### config.mk
export PLATFORM = asap7
export DESIGN_NAME = alu_mul_seq
export DESIGN_NICKNAME = d
export VERILOG_FILES = /design/src/rtl/alu_mul_seq.sv
export SDC_FILE = /design/constraint.sdc
export NUM_CORES = 1
export LEC_CHECK = 0
export BUFFER_PORTS_ARGS = -buffer_cell BUFx2_ASAP7_75t_R
export CAP_MARGIN = 10
export CORE_MARGIN = 2
export CORE_UTILIZATION = 60
export CORNER = BC
export DETAILED_ROUTE_END_ITERATION = 8
export PLACE_DENSITY = 0.87
export SLEW_MARGIN = 20
export SYNTH_ARGS = -nofsm -noshare
export SYNTH_HDL_FRONTEND = slang
export SYNTH_SLANG_ARGS = --single-unit
### constraint.sdc
# times in ps, capacitances in fF
create_clock -name i_clk -period 420 [get_ports i_clk]
set_input_delay 84 -clock i_clk [delete_from_list [all_inputs] [get_ports i_clk]]
set_output_delay 84 -clock i_clk [all_outputs]
set_load 5 [all_outputs]
### src/rtl/alu_mul_seq.sv
// Iterative radix-2 shift-and-add multiplier for MUL/MULH/MULHSU/MULHU.
// Define MUL_EARLY_EXIT_EN to finish CALC early once the remaining multiplier bits are zero.
module alu_mul_seq #(
    parameter int XLEN  = 32,
    parameter int CNT_W = 6
) (
    input  logic            i_clk,
    input  logic            i_rst,
    input  logic            i_start,
    input  logic            i_flush,
    input  logic [1:0]      i_op,
    input  logic [XLEN-1:0] i_rs1,
    input  logic [XLEN-1:0] i_rs2,
    output logic            o_busy,
    output logic            o_valid,
    output logic [XLEN-1:0] o_result
);
    localparam logic [1:0] S_IDLE  = 2'd0;
    localparam logic [1:0] S_CALC  = 2'd1;
    localparam logic [1:0] S_FINAL = 2'd2;
    localparam logic [1:0] S_DONE  = 2'd3;
    localparam logic [1:0] OP_MUL  = 2'b00;

    logic [1:0]        state_q, state_d;
    logic [CNT_W-1:0]  cnt_q, cnt_d;
    logic [XLEN-1:0]   mcand_q, mcand_d;
    logic [2*XLEN-1:0] prod_q, prod_d;
    logic [1:0]        op_q, op_d;
    logic              neg_q, neg_d;
    logic [XLEN-1:0]   result_q, result_d;

    logic              rs1_neg, rs2_neg;
    logic [XLEN-1:0]   mag1, mag2;
    logic [XLEN:0]     sum;
    logic [2*XLEN:0]   step_w;
    logic [2*XLEN-1:0] prod_step, prod_fix;

    // Upper half accumulates; lower half starts as the multiplier and is consumed from bit 0.
    assign rs1_neg   = (i_op == 2'b01 || i_op == 2'b10) && i_rs1[XLEN-1];
    assign rs2_neg   = (i_op == 2'b01) && i_rs2[XLEN-1];
    assign mag1      = rs1_neg ? -i_rs1 : i_rs1;
    assign mag2      = rs2_neg ? -i_rs2 : i_rs2;
    assign sum       = {1'b0, prod_q[2*XLEN-1:XLEN]} + {1'b0, mcand_q};
    assign step_w    = {prod_q[0] ? sum : {1'b0, prod_q[2*XLEN-1:XLEN]}, prod_q[XLEN-1:0]};
    assign prod_step = step_w[2*XLEN:1];
    assign prod_fix  = neg_q ? -prod_q : prod_q;

`ifdef MUL_EARLY_EXIT_EN
    logic [XLEN-1:0]  rem_mask;
    logic [CNT_W-1:0] shamt;
    logic             rem_zero;
    assign rem_mask = {XLEN{1'b1}} >> cnt_q;
    assign rem_zero = (prod_q[XLEN-1:0] & rem_mask) == '0;
    assign shamt    = CNT_W'(XLEN) - cnt_q;
`endif

    always_comb begin
        state_d  = state_q;
        cnt_d    = cnt_q;
        mcand_d  = mcand_q;
        prod_d   = prod_q;
        op_d     = op_q;
        neg_d    = neg_q;
        result_d = result_q;
        case (state_q)
            S_IDLE: begin
                if (i_start) begin
                    mcand_d = mag1;
                    prod_d  = {{XLEN{1'b0}}, mag2};
                    op_d    = i_op;
                    neg_d   = rs1_neg ^ rs2_neg;
                    cnt_d   = '0;
                    state_d = S_CALC;
                end
            end
            S_CALC: begin
                prod_d = prod_step;
                cnt_d  = cnt_q + CNT_W'(1);
                if (cnt_q == CNT_W'(XLEN-1)) state_d = S_FINAL;
`ifdef MUL_EARLY_EXIT_EN
                // Nothing left to add: align the partial product and finish now.
                if (rem_zero) begin
                    prod_d  = prod_q >> shamt;
                    state_d = S_FINAL;
                end
`endif
            end
            S_FINAL: begin
                result_d = (op_q == OP_MUL) ? prod_fix[XLEN-1:0] : prod_fix[2*XLEN-1:XLEN];
                state_d  = S_DONE;
            end
            default: state_d = S_IDLE;
        endcase
        if (i_flush) begin
            state_d  = S_IDLE;
            result_d = result_q;
        end
    end

    always_ff @(posedge i_clk) begin
        if (i_rst) begin
            state_q  <= S_IDLE;
            cnt_q    <= '0;
            mcand_q  <= '0;
            prod_q   <= '0;
            op_q     <= '0;
            neg_q    <= 1'b0;
            result_q <= '0;
        end else begin
            state_q  <= state_d;
            cnt_q    <= cnt_d;
            mcand_q  <= mcand_d;
            prod_q   <= prod_d;
            op_q     <= op_d;
            neg_q    <= neg_d;
            result_q <= result_d;
        end
    end

    assign o_busy   = state_q != S_IDLE;
    assign o_valid  = state_q == S_DONE;
    assign o_result = result_q;
endmodule

# --- After elaboration in Yosys (flattened, before gate mapping) ---
# Index checks and enable logic that the tools add are counted.
# Widths: inputs -> output; s select.
totals:
  output_inout_bits: 34
  reg_bits: 139
  in_bits: 70
op_classes:
  reduce_logical: 12
  muxes: 12
  eq_ne: 8
  n_addsub: 5
  bitwise_logic: 2
ops:
  columns: ["operator", "count"]
  rows:
  - ["$mux 64", 2]
  - ["$pmux 64 s2", 1]
  - ["$mux 32", 3]
  - ["$neg 32->32", 2]
  - ["$neg 64->64", 1]
  - ["$add 32x32->33", 1]
  - ["$mux 33", 1]
  - ["$pmux 6 s2", 1]
  - ["$reduce_and 2->1", 4]
  - ["$add 6x1->6 const B", 1]
  - ["$eq 2x2->1 const B", 3]
  - ["$eq 6x5->1 const B", 1]
  - ["$mux 6", 1]
  - ["$pmux 2 s3", 1]
  - ["$eq 2x1->1 const B", 2]
  - ["$logic_not 2->1", 2]
  - ["$mux 2", 2]
  - ["$ne 2x2->1 const B", 2]
  - ["$reduce_bool 2->1", 2]
  - ["$logic_and 1x1->1", 2]
  - ["$reduce_or 2->1", 1]
  - ["$logic_or 1x1->1", 1]
  - ["$not 1->1", 1]
  - ["$xor 1x1->1", 1]

# --- Logic depth before layout (Yosys ltp) ---
# Gate-level depths: netlist of the first run.
depth:
  depth_word: 5
  depth_mapped: 12
  ltp_nobuf: 11

# --- Least setup slack after synthesis of the first run ---
# Ideal clock, no wire load.
synth_path:
  kind: "input -> register"
  from: "input port i_rs1[3]"
  to: "register mcand_q[26]"
  required_ps: 409.9
  arrival_ps: 345.1
  stages: 9
  slack_ps: 64.8
  path_cell_list: "OR4x1 > OR4x1 > OR4x2 > OR3x1 > OR4x2 > OR4x1 > NAND2x1 > XNOR2x2 > OA211x2"
synth_via:
  elab_chain_cells: 2
synth_lines:
  columns: ["element", "line", "text"]
  rows:
  - ["start, declared", "12", "input logic [XLEN-1:0] i_rs1,"]
  - ["$neg 32->32", "41", "assign mag1 = rs1_neg ? -i_rs1 : i_rs1;"]
  - ["$mux 32", "41", null]
  - ["end signal, assigned", "112", "mcand_q <= mcand_d;"]
  - ["end, declared", "26", "logic [XLEN-1:0] mcand_q, mcand_d;"]
# Every way passes these cells.
# A chain may end at the register's enable or synchronous reset.

# --- Final worst setup path of the first run ---
layout_path:
  from: "register prod_q[33]"
  to: "register prod_q[55]"
layout_via:
  elab_chain_cells: 3
layout_lines:
  columns: ["element", "line", "text"]
  rows:
  - ["start, declared", "27", "logic [2*XLEN-1:0] prod_q, prod_d;"]
  - ["start signal, assigned", "113", "prod_q <= prod_d;"]
  - ["$add 32x32->33", "43", "assign sum = {1'b0, prod_q[2*XLEN-1:XLEN]} + {1'b0, mcand_q};"]
  - ["$mux 33", "44", "assign step_w = {prod_q[0] ? sum : {1'b0, prod_q[2*XLEN-1:XLEN]}, prod_q[XLEN-1:0]};"]
  - ["$pmux 64 s2", "65", "case (state_q)"]
# Every way passes these cells.

==> reports/results.env, run 1 <==
SYNTH.AVG_CELL_AREA_UM2=0.1230
DRT_PRE_ANTENNA_ITERS=4
CRITICAL_PATH.REG2REG.ENDPOINT='prod_q[55]$_SDFFE_PP0P_'
IRDROPWORSTVDD_V=0.003343
CTS_TREE='done'
TIMING.HOLD.WORST.START='o_result[22]$_SDFFE_PP0P_'
GRT_REMAINING_OVERFLOW=0
FINAL_NETS=1508
POST-ROUTE-WORST-SETUP-SLACK_PS=91.34
POST-ROUTE-DRC-COUNT=0
FIRST_PASS_GRT_WIRE_LENGTH_MM=5.974
PRE_CTS_SETUP_SLACK_PS=35.09
MAXSLEWHEADROOM_PCT=38.62
CLOCK.FMAX_MHz=3043
SKEW_PS=5.466
FINALSETUPVIOLATIONS=0
SETUP_TNS_PS=0
CRIT_CHAIN='INVx1 > FAx1 > MAJx2 > MAJx2 > OA211x2 > OA33x2 > AND2x2 > OA21x2 > XNOR2x2 > OR3x1 > AO32x1'
POST-DP-HPWL_MM=2.992
DESIGN.PORTCOUNT=104
REG2REGPATHDEPTH=11
YS_SEQ_AREA_SHARE_PCT=23.15
STATUS='complete, no violations'
WHS_PATH_DEPTH=1
WORST_SKEW_PAIR.LATE_LATENCY_PS=65
SYNTH.DISTINCT_CELLS=41
CORE_AREA_UM2=284.7
MAX-CLOCK-PATH-BUFFERS=2
STATIC-LEAKAGE-POWER_nW=130.0
CRITPATHREQUIREDTIME_PS=479
SYNTHESIS.YOSYS.WARNINGS=1
MAPPEDNETLISTAREA_UM2=175.1
FILLER_CELL_COUNT_IN_THE_FINAL_LAYOUT=1396
SYNTH.FF_LATCH_COUNT=139
CTS_INSERTED_BUFFERS=17
AREA_DELTA_SYNTH_FINAL_PCT=5.587
HOLD_PATH.CLASS='flip-flop to flip-flop'
CRITICAL-PATH-TOP-CELL-BY-COUNT='MAJx2'
ROW_COUNT=62
POWER.DENSITY_CELL_AREA_nW_PER_UM2=8363
WIRE_PER_INST_UM=2.464
TIMING.CRITICAL_PATH.TO_TYPE='flip-flop'
GP_ROUTABILITY_CONGESTION=0.6202
MAXSLEWVIOLCOUNT=0
HOLD_VIOLATIONS=0
GRT_USE_TOTAL_PCT=10.31
VIA_COUNT_OF_THE_FIRST_GLOBAL_ROUTING_PASS=11692
AVGVIACOUNTPERCELL=8.555
PERIOD_SHARE_PCT=78.25
DRIVE_GT1_SHARE_PCT=44.90
REG2REG_SETUP_SLACK_PS=91
WORST-PATH-BUF-INV=1
DIE_H_UM=21.08
DRTANTENNAVIOLNETS=0
SYNTH_TOP_FLOP_CELL='DFFHQNx1'
GRT_START_MAX_NET_PINS=57
FINALCOREUTILIZATION_PCT=64.93
INITIAL_UTILIZATION_PCT=61.50
MAPPEDNETLISTNETS=1495
CHIPWIDTH_UM=21.08
HOLD_WS_PS=40.38
TOTAL_CELL_AREA_AT_THE_PLACEMENT_STAGE_UM2=178.5
CRITICAL-PATH-TOP-DELAY-FAMILY='compound AO/OA/AOI/OAI gates'
SYNTHESIS.INSTANCES=1424
CRIT_PATH_TOP_DELAY_CELL='DFFHQNx1'
CTS_NUM_SINKS=139
CTS.CLK_SLEW.WORST_PATHS_PS=16
YS_ASYNC_SR_FRACTION_PCT=0
WORSTSETUPPATHTYPE='flip-flop to flip-flop'
WORSTMARGINPINSLEW_PS=196.4
START_KIND='flip-flop'
FINALWORSTPATHREQUIREDPERIOD_PS=328.7
DETAILROUTE.VIA_COUNT=13465
MAXCAPVIOLATIONS=0
FINALWIRELENGTH_MM=3.878
CRITICAL_PATH_PEAK_FANOUT=7
DRT_FIRST_ITER_VIOLATIONS=386
CTS_HOLD_BUFFERS=0
CPPEAKSTAGEDELAY_PS=51
POSTCTSSETUPBUFFERS=0
DIE_AREA_UM2=444.5
FINISH.INSTANCE_AREA_UM2=184.9
ARRIVAL_PS=388
CRIT-REG2REG-LAUNCH='prod_q[33]$_SDFFE_PP0P_'
CTS_MAX_LEVEL=4
NUM_ANTENNA_CELLS=0
CTS_REPAIR_RESIZE_COUNT=0
IO_BUFFER_COUNT=103
CTS-ROOT-BUF='BUFx4'
MIN_DELAY_WORST_ENDPOINT='o_result[22]$_SDFFE_PP0P_'
GRT_SETUP_UNREPAIRED='no'
==> metrics by stage <==
stage / cells / total power, mW
2_1_floorplan: 1424 / 0.9718
3_3_place_gp: 1542 / 1.018
3_5_place_dp: 1542 / 1.023
4_1_cts: 1574 / 1.542
5_1_grt: 1574 / 1.579
6_report: 1574 / 1.546
==> cells in the mapped netlist (all sizes together) (46+ instances only) <==
master / count / share of area [%]
DFFHQN: 139 / 23
BUF: 117 / 4.9
AO21: 116 / 5.8
XNOR2: 111 / 10
INV: 88 / 2.2
OA21: 82 / 4.8
AND2: 77 / 3.8
OR3: 74 / 3.7
NAND2: 71 / 3.5
OA211: 69 / 4.6
XOR2: 68 / 6.2
AND3: 49 / 2.4
NOR2: 47 / 2.3
OAI21: 46 / 3.1
==> worst register-to-register path: cells and delay by family (launching register included) <==
kind / cells / stage delay [ps]
compound gates: 4 / 102
xor+xnor: 1 / 21
fa+ha+maj: 3 / 83
buf+inv: 1 / 29
flops: 1 / 51
simple gates: 2 / 40
==> cell families (layout without fill, tap and decap cells) <==
| kind of cell | Yosys count | after routing | share of synthesized area [%] |
|---|---|---|---|
| DFF | 139 | 139 | 23.15 |
| adders and majority gates | 22 | 22 | 1.690 |
| xor gates and xnor gates | 179 | 179 | 16.40 |
| and+or+nand+nor | 444 | 444 | 23.31 |
| buffers and inverters | 205 | 231 | 7.086 |
| AOI/OAI and AO/OA | 435 | 435 | 28.36 |
==> registers in the layout, indices dropped and copies added, names as in the netlist <==
name      cells
prod_q       64
mcand_q      32
o_result     32
cnt_q         6
op_q          2
state_q       2
neg_q         1
==> layout by cell type (no fill, tap or decap), types with 7 or more instances in the layout <==
| master | synthesis | routed |
|---|---|---|
| OAI21x1 | 46 | 46 |
| MAJx2 | 21 | 21 |
| OA211x2 | 69 | 69 |
| AO21x1 | 116 | 116 |
| NAND3x1 | 7 | 7 |
| NOR2x1 | 47 | 47 |
| OA22x2 | 9 | 9 |
| AND4x1 | 36 | 36 |
| AO32x1 | 26 | 26 |
| AND3x1 | 49 | 49 |
| DFFHQNx1 | 139 | 139 |
| BUFx2 | 116 | 104 |
| AND5x1 | 11 | 11 |
| OR2x2 | 40 | 40 |
| NAND2x1 | 71 | 71 |
| AOI21x1 | 25 | 25 |
| XNOR2x2 | 110 | 110 |
| OR3x1 | 74 | 74 |
| AOI211x1 | 12 | 12 |
| BUFx10 | 0 | 16 |
| XOR2x2 | 68 | 68 |
| OR4x1 | 24 | 24 |
| AND2x2 | 77 | 77 |
| OA21x2 | 82 | 82 |
| INVx1 | 88 | 88 |
| OA222x2 | 24 | 24 |
==> per-layer routing <==
metal / GRT usage [%] / vias to the layer above / wire length (um)
M7: 0 / - / 0
M6: 0 / 0 / 4
M5: 2.168 / 4 / 99
M4: 3.077 / 100 / 528
M3: 20.41 / 1002 / 1870
M2: 24.33 / 7249 / 1376
M1: - / 5110 / -
==> area by class of cell <==
cell class	instances	area [um2]	share of cell area, %
inverter	88	3.849	2.082
tap	124	3.616	1.956
clock inverter	11	2.231	1.207
sequential	139	40.53	21.92
clock buffer	21	4.112	2.224
timing repair buffer	111	8.384	4.534
multi-input combinational	1080	122.2	66.08
==> worst max path at each step <==
stage                                       start                        to  slack [ps]  cells past startpoint
after floorplan                          i_rs1[3]  mcand_q[26]$_SDFFE_PP0P_          65                      9
after global placement                   i_rs1[2]  mcand_q[26]$_SDFFE_PP0P_          38                     10
after detailed placement                 i_rs1[1]  mcand_q[26]$_SDFFE_PP0P_          35                     10
after CTS                 prod_q[33]$_SDFFE_PP0P_   prod_q[55]$_SDFFE_PP0P_          96                     11
after global routing      prod_q[33]$_SDFFE_PP0P_   prod_q[55]$_SDFFE_PP0P_          81                     11
final                     prod_q[33]$_SDFFE_PP0P_   prod_q[55]$_SDFFE_PP0P_          91                     11
==> power by group <==
group	internal, mW	switching (mW)	total [mW]
logic	0.236	0.194	0.430
registers	0.532	0.0506	0.583
clock network	0.293	0.241	0.534
(Power assumes the default switching activity.)
==> run 2: changes to the inputs <==
Settings changed: ABC_AREA from default to 1, CORE_UTILIZATION 60 to 56, PLACE_DENSITY 0.87 to 0.85.
Clock period 420 ps to 280 ps, I/O delays scaled along.
==> reports/results.env, run 2 <==
STATUS='complete, no violations'
FINALSETUPVIOLATIONS=0
SYNTH.DISTINCT_CELLS=40
YOSYS-TOP-CELLS-AREA='DFFHQNx1, AOI21x1, NAND2x1, AO21x1, OAI21x1'
AVGVIACOUNTPERCELL=7.665
CTS_NUM_SINKS=139
LARGEST_REGISTER='prod_q'
ROUTE.M4.WL_UM=665
MAXSLEWVIOLCOUNT=0
CORE_AREA_UM2=362.3
MAPPEDNETLISTAREA_UM2=207.7
POST_SYNTH_AND_OR_NAND_NOR_AREA_FRACTION_PCT=29.30
START_KIND='flip-flop'
ROUTED_LENGTH_ON_M2_MM=1.792
GRT_USE_TOTAL_PCT=10.99
HOLD_VIOLATIONS=0
WORST-PATH-BUF-INV=0
YS_ASYNC_SR_FRACTION_PCT=0
CRIT-REG2REG-LAUNCH='prod_q[3]$_SDFFE_PP0P_'
DRTANTENNAVIOLNETS=0
MULTI_INPUT_COMB_AREA_UM2=148.0
SYNTHXORXNORAREAFRAC_PCT=9.603
TIMING.CRITICAL_PATH.TO_TYPE='flip-flop'
FINALWORSTPATHREQUIREDPERIOD_PS=249.0
DIE_H_UM=23.26
FIRST_PASS_GRT_WIRE_LENGTH_MM=7.664
WIRE_PER_INST_UM=2.377
DRT_FIRST_ITER_VIOLATIONS=331
SYNTHESIS.YOSYS.WARNINGS=1
INITIAL_UTILIZATION_PCT=57.32
WL_M3_MM=2.339
CLOCK.FMAX_MHz=4017
SYNTH.MOST_COMMON_CELL='INVx1'
ARRIVAL_PS=300
NUM_ANTENNA_CELLS=0
MAXCAPVIOLATIONS=0
MAX-CLOCK-PATH-BUFFERS=2
SYNTH_TOP_CELLS_BY_COUNT='INVx1, NAND2x1, AOI21x1'
SYNTH_ADDER_AREA_SHARE_PCT=0.8564
CHIPWIDTH_UM=23.26
SYNTH-COMPOUND-AREA-SHARE_PCT=31.46
SYNTH_COMB_AREA_LEADER='compound AO/OA/AOI/OAI gates'
CRITICAL_PATH.REG2REG.ENDPOINT='o_result[0]$_SDFFE_PP0P_'
SYNTH.AVG_CELL_AREA_UM2=0.1117
FINAL_NETS=1997
DRIVE_GT1_SHARE_PCT=28.16
GRT_START_MAX_NET_PINS=53
WORST_SKEW_PAIR.LATE_LATENCY_PS=66
SETUP.WORST_PATH.END='o_result[0]$_SDFFE_PP0P_'
LARGEST_REGISTER_FF_COUNT=64
CPPEAKSTAGEDELAY_PS=55
TOTAL_CELL_AREA_AT_THE_PLACEMENT_STAGE_UM2=215.8
POST-ROUTE-DRC-COUNT=0
REG2REGPATHDEPTH=9
FINALWIRELENGTH_MM=4.941
SYNTHESIS.INSTANCES=1859
CTS.CLK_SLEW.WORST_PATHS_PS=14
ROW_COUNT=70
IO_BUFFER_COUNT=103
SYNTH.FF_LATCH_COUNT=139
MAPPEDNETLISTNETS=1930
VIA_COUNT_OF_THE_FIRST_GLOBAL_ROUTING_PASS=14608
POST-DP-HPWL_MM=4.040
YS_SEQ_AREA_SHARE_PCT=19.52
MAXSLEWHEADROOM_PCT=52.74
LEADING_CELL_TYPE_IN_THE_LAYOUT_FILL_AND_TAPS_EXCLUDED='INVx1'
SYNTH_TOP_CELL_AREA_SHARE_PCT=19.52
SKEW_PS=5.080
CTS_INSERTED_BUFFERS=17
FILLER_CELL_COUNT_IN_THE_FINAL_LAYOUT=1827
CRIT_PATH_TOP_DELAY_CELL='DFFHQNx1'
DETAILROUTE.VIA_COUNT=15936
CRITPATHREQUIREDTIME_PS=331
SETUP_TNS_PS=0
DIE_AREA_UM2=540.9
CTS_HOLD_BUFFERS=0
GRT_REMAINING_OVERFLOW=0
MOSTFREQUENTLAYOUTCELLS='INVx1, NAND2x1, AOI21x1, AO21x1, NOR2x1'
FINAL-SEQ-AREA_UM2=40.53
CTS_TREE='done'
CTS-ROOT-BUF='BUFx4'
CRITICAL_PATH.STARTPOINT='prod_q[3]$_SDFFE_PP0P_'
IRDROPWORSTVDD_V=0.004882
CRITICAL-PATH-TOP-DELAY-FAMILY='simple AND/OR/NAND/NOR gates'
WORSTMARGINPINSLEW_PS=151.2
REG2REG_SETUP_SLACK_PS=31
NETLIST.TOP_CELL.BY_AREA='DFFHQNx1'
CRIT_CHAIN='NAND2x1 > NOR2x2 > NAND3x1 > NOR2x1 > NAND3x2 > OAI21x1 > XOR2x2 > AO21x1 > AOI21x1'
POSTCTSSETUPBUFFERS=0
WORSTSETUPPATHTYPE='flip-flop to flip-flop'
GRT_SETUP_UNREPAIRED='no'
HOLD_PATH.CLASS='input pin to flip-flop'
CTS_MAX_LEVEL=4
STATIC-LEAKAGE-POWER_nW=147.9
DRT_PRE_ANTENNA_ITERS=4
CRITICAL_PATH_PEAK_FANOUT=6
AREA_DELTA_SYNTH_FINAL_PCT=6.564
FINISH.INSTANCE_AREA_UM2=221.3
DESIGN.PORTCOUNT=104
GP_ROUTABILITY_CONGESTION=0.6303
SYNTH_TOP_FLOP_CELL='DFFHQNx1'
POWER.DENSITY_CELL_AREA_nW_PER_UM2=11130
CTS_REPAIR_RESIZE_COUNT=0
PERIOD_SHARE_PCT=88.92
CP.DEPTH=9
## run 2: stage by stage
| step | setup slack (ps) | hold WS (ps) | power (mW) | util (%) | std cells |
|---|---|---|---|---|---|
| after global placement | 26.65 | 34.85 | 1.712 | 59.56 | 2047 |
| after global routing | 23.36 | 7.083 | 2.515 | 61.09 | 2079 |
| after detailed placement | 24.66 | 35.65 | 1.721 | 59.56 | 2047 |
| final | 31.03 | 9.523 | 2.464 | 61.09 | 2079 |
| after floorplan | 55.82 | 33.99 | 1.608 | - | 1859 |
| after CTS | 33.87 | 7.009 | 2.455 | 61.09 | 2079 |
## run 2: area by class of cell
type / instances / share of cell area (%)
timing repair buffer: 151 / 5.586
inverter: 242 / 4.901
tap: 140 / 1.845
clock inverter: 13 / 0.8893
clock buffer: 19 / 1.607
sequential: 139 / 18.31
multi-input combinational: 1375 / 66.86
## run 2: kinds of logic after synthesis
logic type | count (synthesis)
AOI/OAI and AO/OA | 612
adders and majority gates | 13
and+or+nand+nor | 626
DFF | 139
xor gates and xnor gates | 124
buffers and inverters | 345
## run 2: how the worst min path moves through the flow
stage	cells after the start	endpoint	slack, ps	start
after floorplan	1	op_q[0]$_SDFFE_PP0P_	34	op_q[0]$_SDFFE_PP0P_
after global placement	1	op_q[0]$_SDFFE_PP0P_	35	op_q[0]$_SDFFE_PP0P_
after detailed placement	1	op_q[0]$_SDFFE_PP0P_	36	op_q[0]$_SDFFE_PP0P_
after CTS	2	mcand_q[0]$_SDFFE_PP0P_	7	i_rs1[0]
after global routing	2	mcand_q[0]$_SDFFE_PP0P_	7	i_rs1[0]
final	2	mcand_q[0]$_SDFFE_PP0P_	10	i_rs1[0]
## run 2: where the power goes
group | switching, mW | internal, mW | total [mW] | leakage (nW)
sequential | 0.0564 | 0.794 | 0.851 | 22.7
clock | 0.369 | 0.388 | 0.756 | 4.41
combinational | 0.487 | 0.370 | 0.857 | 121
## run 2: layer usage
| metal | GRT usage (%) | share of wire, % | up-vias |
|---|---|---|---|
| M7 | 0 | 0 | - |
| M6 | 0 | 0.081 | 0 |
| M5 | 2.390 | 2.8 | 6 |
| M4 | 3.196 | 13 | 131 |
| M3 | 21.71 | 47 | 1139 |
| M2 | 25.97 | 36 | 8476 |
| M1 | - | - | 6184 |
==> run 3: changes to the inputs <==
Settings changed: CORE_UTILIZATION 56 to 60, PLACE_DENSITY 0.85 to 0.87.
Clock period 280 ps to 250 ps, I/O delays scaled along.
==> reports/results.env, run 3 (synthesis gave the netlist of run 2 again) <==
STATIC-LEAKAGE-POWER_nW=155.0
POWER_mW=3.014
IO_BUFFER_COUNT=103
PLACED_CELLS_INCL_TAPS=2087
VIA_COUNT_OF_THE_FIRST_GLOBAL_ROUTING_PASS=14750
FINALSETUPVIOLATIONS=0
INITIAL_UTILIZATION_PCT=61.07
FINISH.INSTANCE_AREA_UM2=226.3
ARRIVAL_PS=291
MAX-CLOCK-PATH-BUFFERS=2
CTS_REPAIR_RESIZE_COUNT=0
CRITICAL-PATH-TOP-DELAY-FAMILY='simple AND/OR/NAND/NOR gates'
GRT_START_MAX_NET_PINS=64
PERIOD_SHARE_PCT=97.05
STDCELL_COUNT=2118
GRT_USE_TOTAL_PCT=12.03
TIMING.HOLD.WORST.START='i_rs1[0]'
CRITICAL_PATH.STARTPOINT='prod_q[15]$_SDFFE_PP0P_'
POST-ROUTE-DRC-COUNT=0
CRIT_CHAIN='BUFx3 > AND4x1 > NAND2x1 > NOR2x1 > NAND3x2 > OAI21x1 > XOR2x2 > AO21x1 > AOI21x1'
POSTCTSSETUPBUFFERS=0
NUM_ANTENNA_CELLS=0
CTS.CLK_SLEW.WORST_PATHS_PS=13
DIE_AREA_UM2=511.0
LEADING_CELL_TYPE_IN_THE_LAYOUT_FILL_AND_TAPS_EXCLUDED='INVx1'
CTS_TREE='done'
WORST_SKEW_PAIR.LATE_LATENCY_PS=64
DRIVE_GT1_SHARE_PCT=29.72
TIMING.CRITICAL_PATH.TO_TYPE='flip-flop'
FINALCOREUTILIZATION_PCT=66.54
IRDROPWORSTVDD_V=0.006087
CRITPATHREQUIREDTIME_PS=299
CORE_AREA_UM2=340.1
CTS_INSERTED_BUFFERS=17
FINALWIRELENGTH_MM=5.147
CRITICAL_PATH.REG2REG.ENDPOINT='o_result[0]$_SDFFE_PP0P_'
WORST-PATH-BUF-INV=1
MAXSLEWVIOLCOUNT=0
POWER.DENSITY_CELL_AREA_nW_PER_UM2=13320
CTS_HOLD_BUFFERS=0
GRT_REMAINING_OVERFLOW=0
AREA_DELTA_SYNTH_FINAL_PCT=8.951
REG2REGPATHDEPTH=9
CHIPWIDTH_UM=22.61
REG2REG_SETUP_SLACK_PS=7
CRIT-REG2REG-LAUNCH='prod_q[15]$_SDFFE_PP0P_'
GP_ROUTABILITY_CONGESTION=0.6518
HOLD_VIOLATIONS=0
MAXSLEWHEADROOM_PCT=52.31
CRITICAL_PATH_PEAK_FANOUT=4
POST-ROUTE-WORST-SETUP-SLACK_PS=7.363
MIN_DELAY_WORST_ENDPOINT='mcand_q[0]$_SDFFE_PP0P_'
MAXCAPVIOLATIONS=0
WIRE_PER_INST_UM=2.430
CPPEAKSTAGEDELAY_PS=53
DRT_FIRST_ITER_VIOLATIONS=314
HOLD_PATH.CLASS='input pin to flip-flop'
FIRST_PASS_GRT_WIRE_LENGTH_MM=7.910
STATUS='complete, no violations'
LARGEST_REGISTER_FF_COUNT=64
CRIT_PATH_TOP_DELAY_CELL='DFFHQNx1'
START_KIND='flip-flop'
DETAILROUTE.VIA_COUNT=16510
WORSTSETUPPATHTYPE='flip-flop to flip-flop'
DRTANTENNAVIOLNETS=0
CTS_NUM_SINKS=139
PRE_CTS_SETUP_SLACK_PS=3.509
CLOCK.FMAX_MHz=4121
CTS_MAX_LEVEL=4
CTS-ROOT-BUF='BUFx4'
DESIGN.PORTCOUNT=104
HOLD_WS_PS=5.446
FINAL_NETS=2041
FINALWORSTPATHREQUIREDPERIOD_PS=242.6
LARGEST_REGISTER='prod_q'
DRT_PRE_ANTENNA_ITERS=4
ROW_COUNT=68
POST-DP-HPWL_MM=4.206
WHS_PATH_DEPTH=2
WORSTMARGINPINSLEW_PS=152.6
MOSTFREQUENTLAYOUTCELLS='INVx1, NAND2x1, AOI21x1, AO21x1, NOR2x1'
SETUP_TNS_PS=0
AVGVIACOUNTPERCELL=7.795
GRT_SETUP_UNREPAIRED='no'
SKEW_PS=4.734
TOTAL_CELL_AREA_AT_THE_PLACEMENT_STAGE_UM2=219.8
DIE_H_UM=22.61
## run 3: cell count changes in the layout (fill, tap and decap cells not counted)
cell          previous run  this run
BUFx3                   38        77
INVx5                    4         0
INVx6                    3         1
CKINVDCx6p67             1         0
BUFx4f                   1         2
BUFx6f                  11        16
BUFx12                   0         3
CKINVDCx5p33             2         0
BUFx24                   0         4
## run 3: worst max-delay path by stage
stage / to / slack, ps / depth (start not counted)
finish: o_result[0]$_SDFFE_PP0P_ / 7 / 9
global placement: prod_q[27]$_SDFFE_PP0P_ / 5 / 12
floorplan: o_result[22]$_SDFFE_PP0P_ / 26 / 10
detailed placement: prod_q[27]$_SDFFE_PP0P_ / 4 / 12
global route: o_result[0]$_SDFFE_PP0P_ / 4 / 9
CTS: o_result[0]$_SDFFE_PP0P_ / 11 / 9
## run 3: power by group
part	total [mW]	internal, mW	switching (mW)
registers	0.942	0.890	0.0513
clock network	1.07	0.704	0.367
logic	1.00	0.433	0.567
## run 3: worst register-to-register path, stage delays in order, from the launching register on
cell      delay (ps)
DFFHQNx1          53
BUFx3             21
AND4x1            28
NAND2x1           12
NOR2x1            23
NAND3x2           17
OAI21x1           21
XOR2x2            26
AO21x1            17
AOI21x1           10
## run 3: layout make-up
cell class | instances | area, um2
multi-input combinational | 1375 | 148.0
fill | 1707 | 113.8
sequential | 139 | 40.53
timing repair buffer | 195 | 16.50
inverter | 242 | 10.85
clock buffer | 27 | 6.124
tap | 136 | 3.966
clock inverter | 4 | 0.3353
## run 3: per-layer routing
| metal | wire length (um) | GRT usage (%) | vias to the layer above |
|---|---|---|---|
| M1 | - | - | 6271 |
| M2 | 1778 | 27.98 | 8747 |
| M3 | 2447 | 23.85 | 1364 |
| M4 | 759 | 3.716 | 128 |
| M5 | 162 | 2.799 | 0 |
| M6 | 0 | 0 | 0 |
| M7 | 0 | 0 | - |
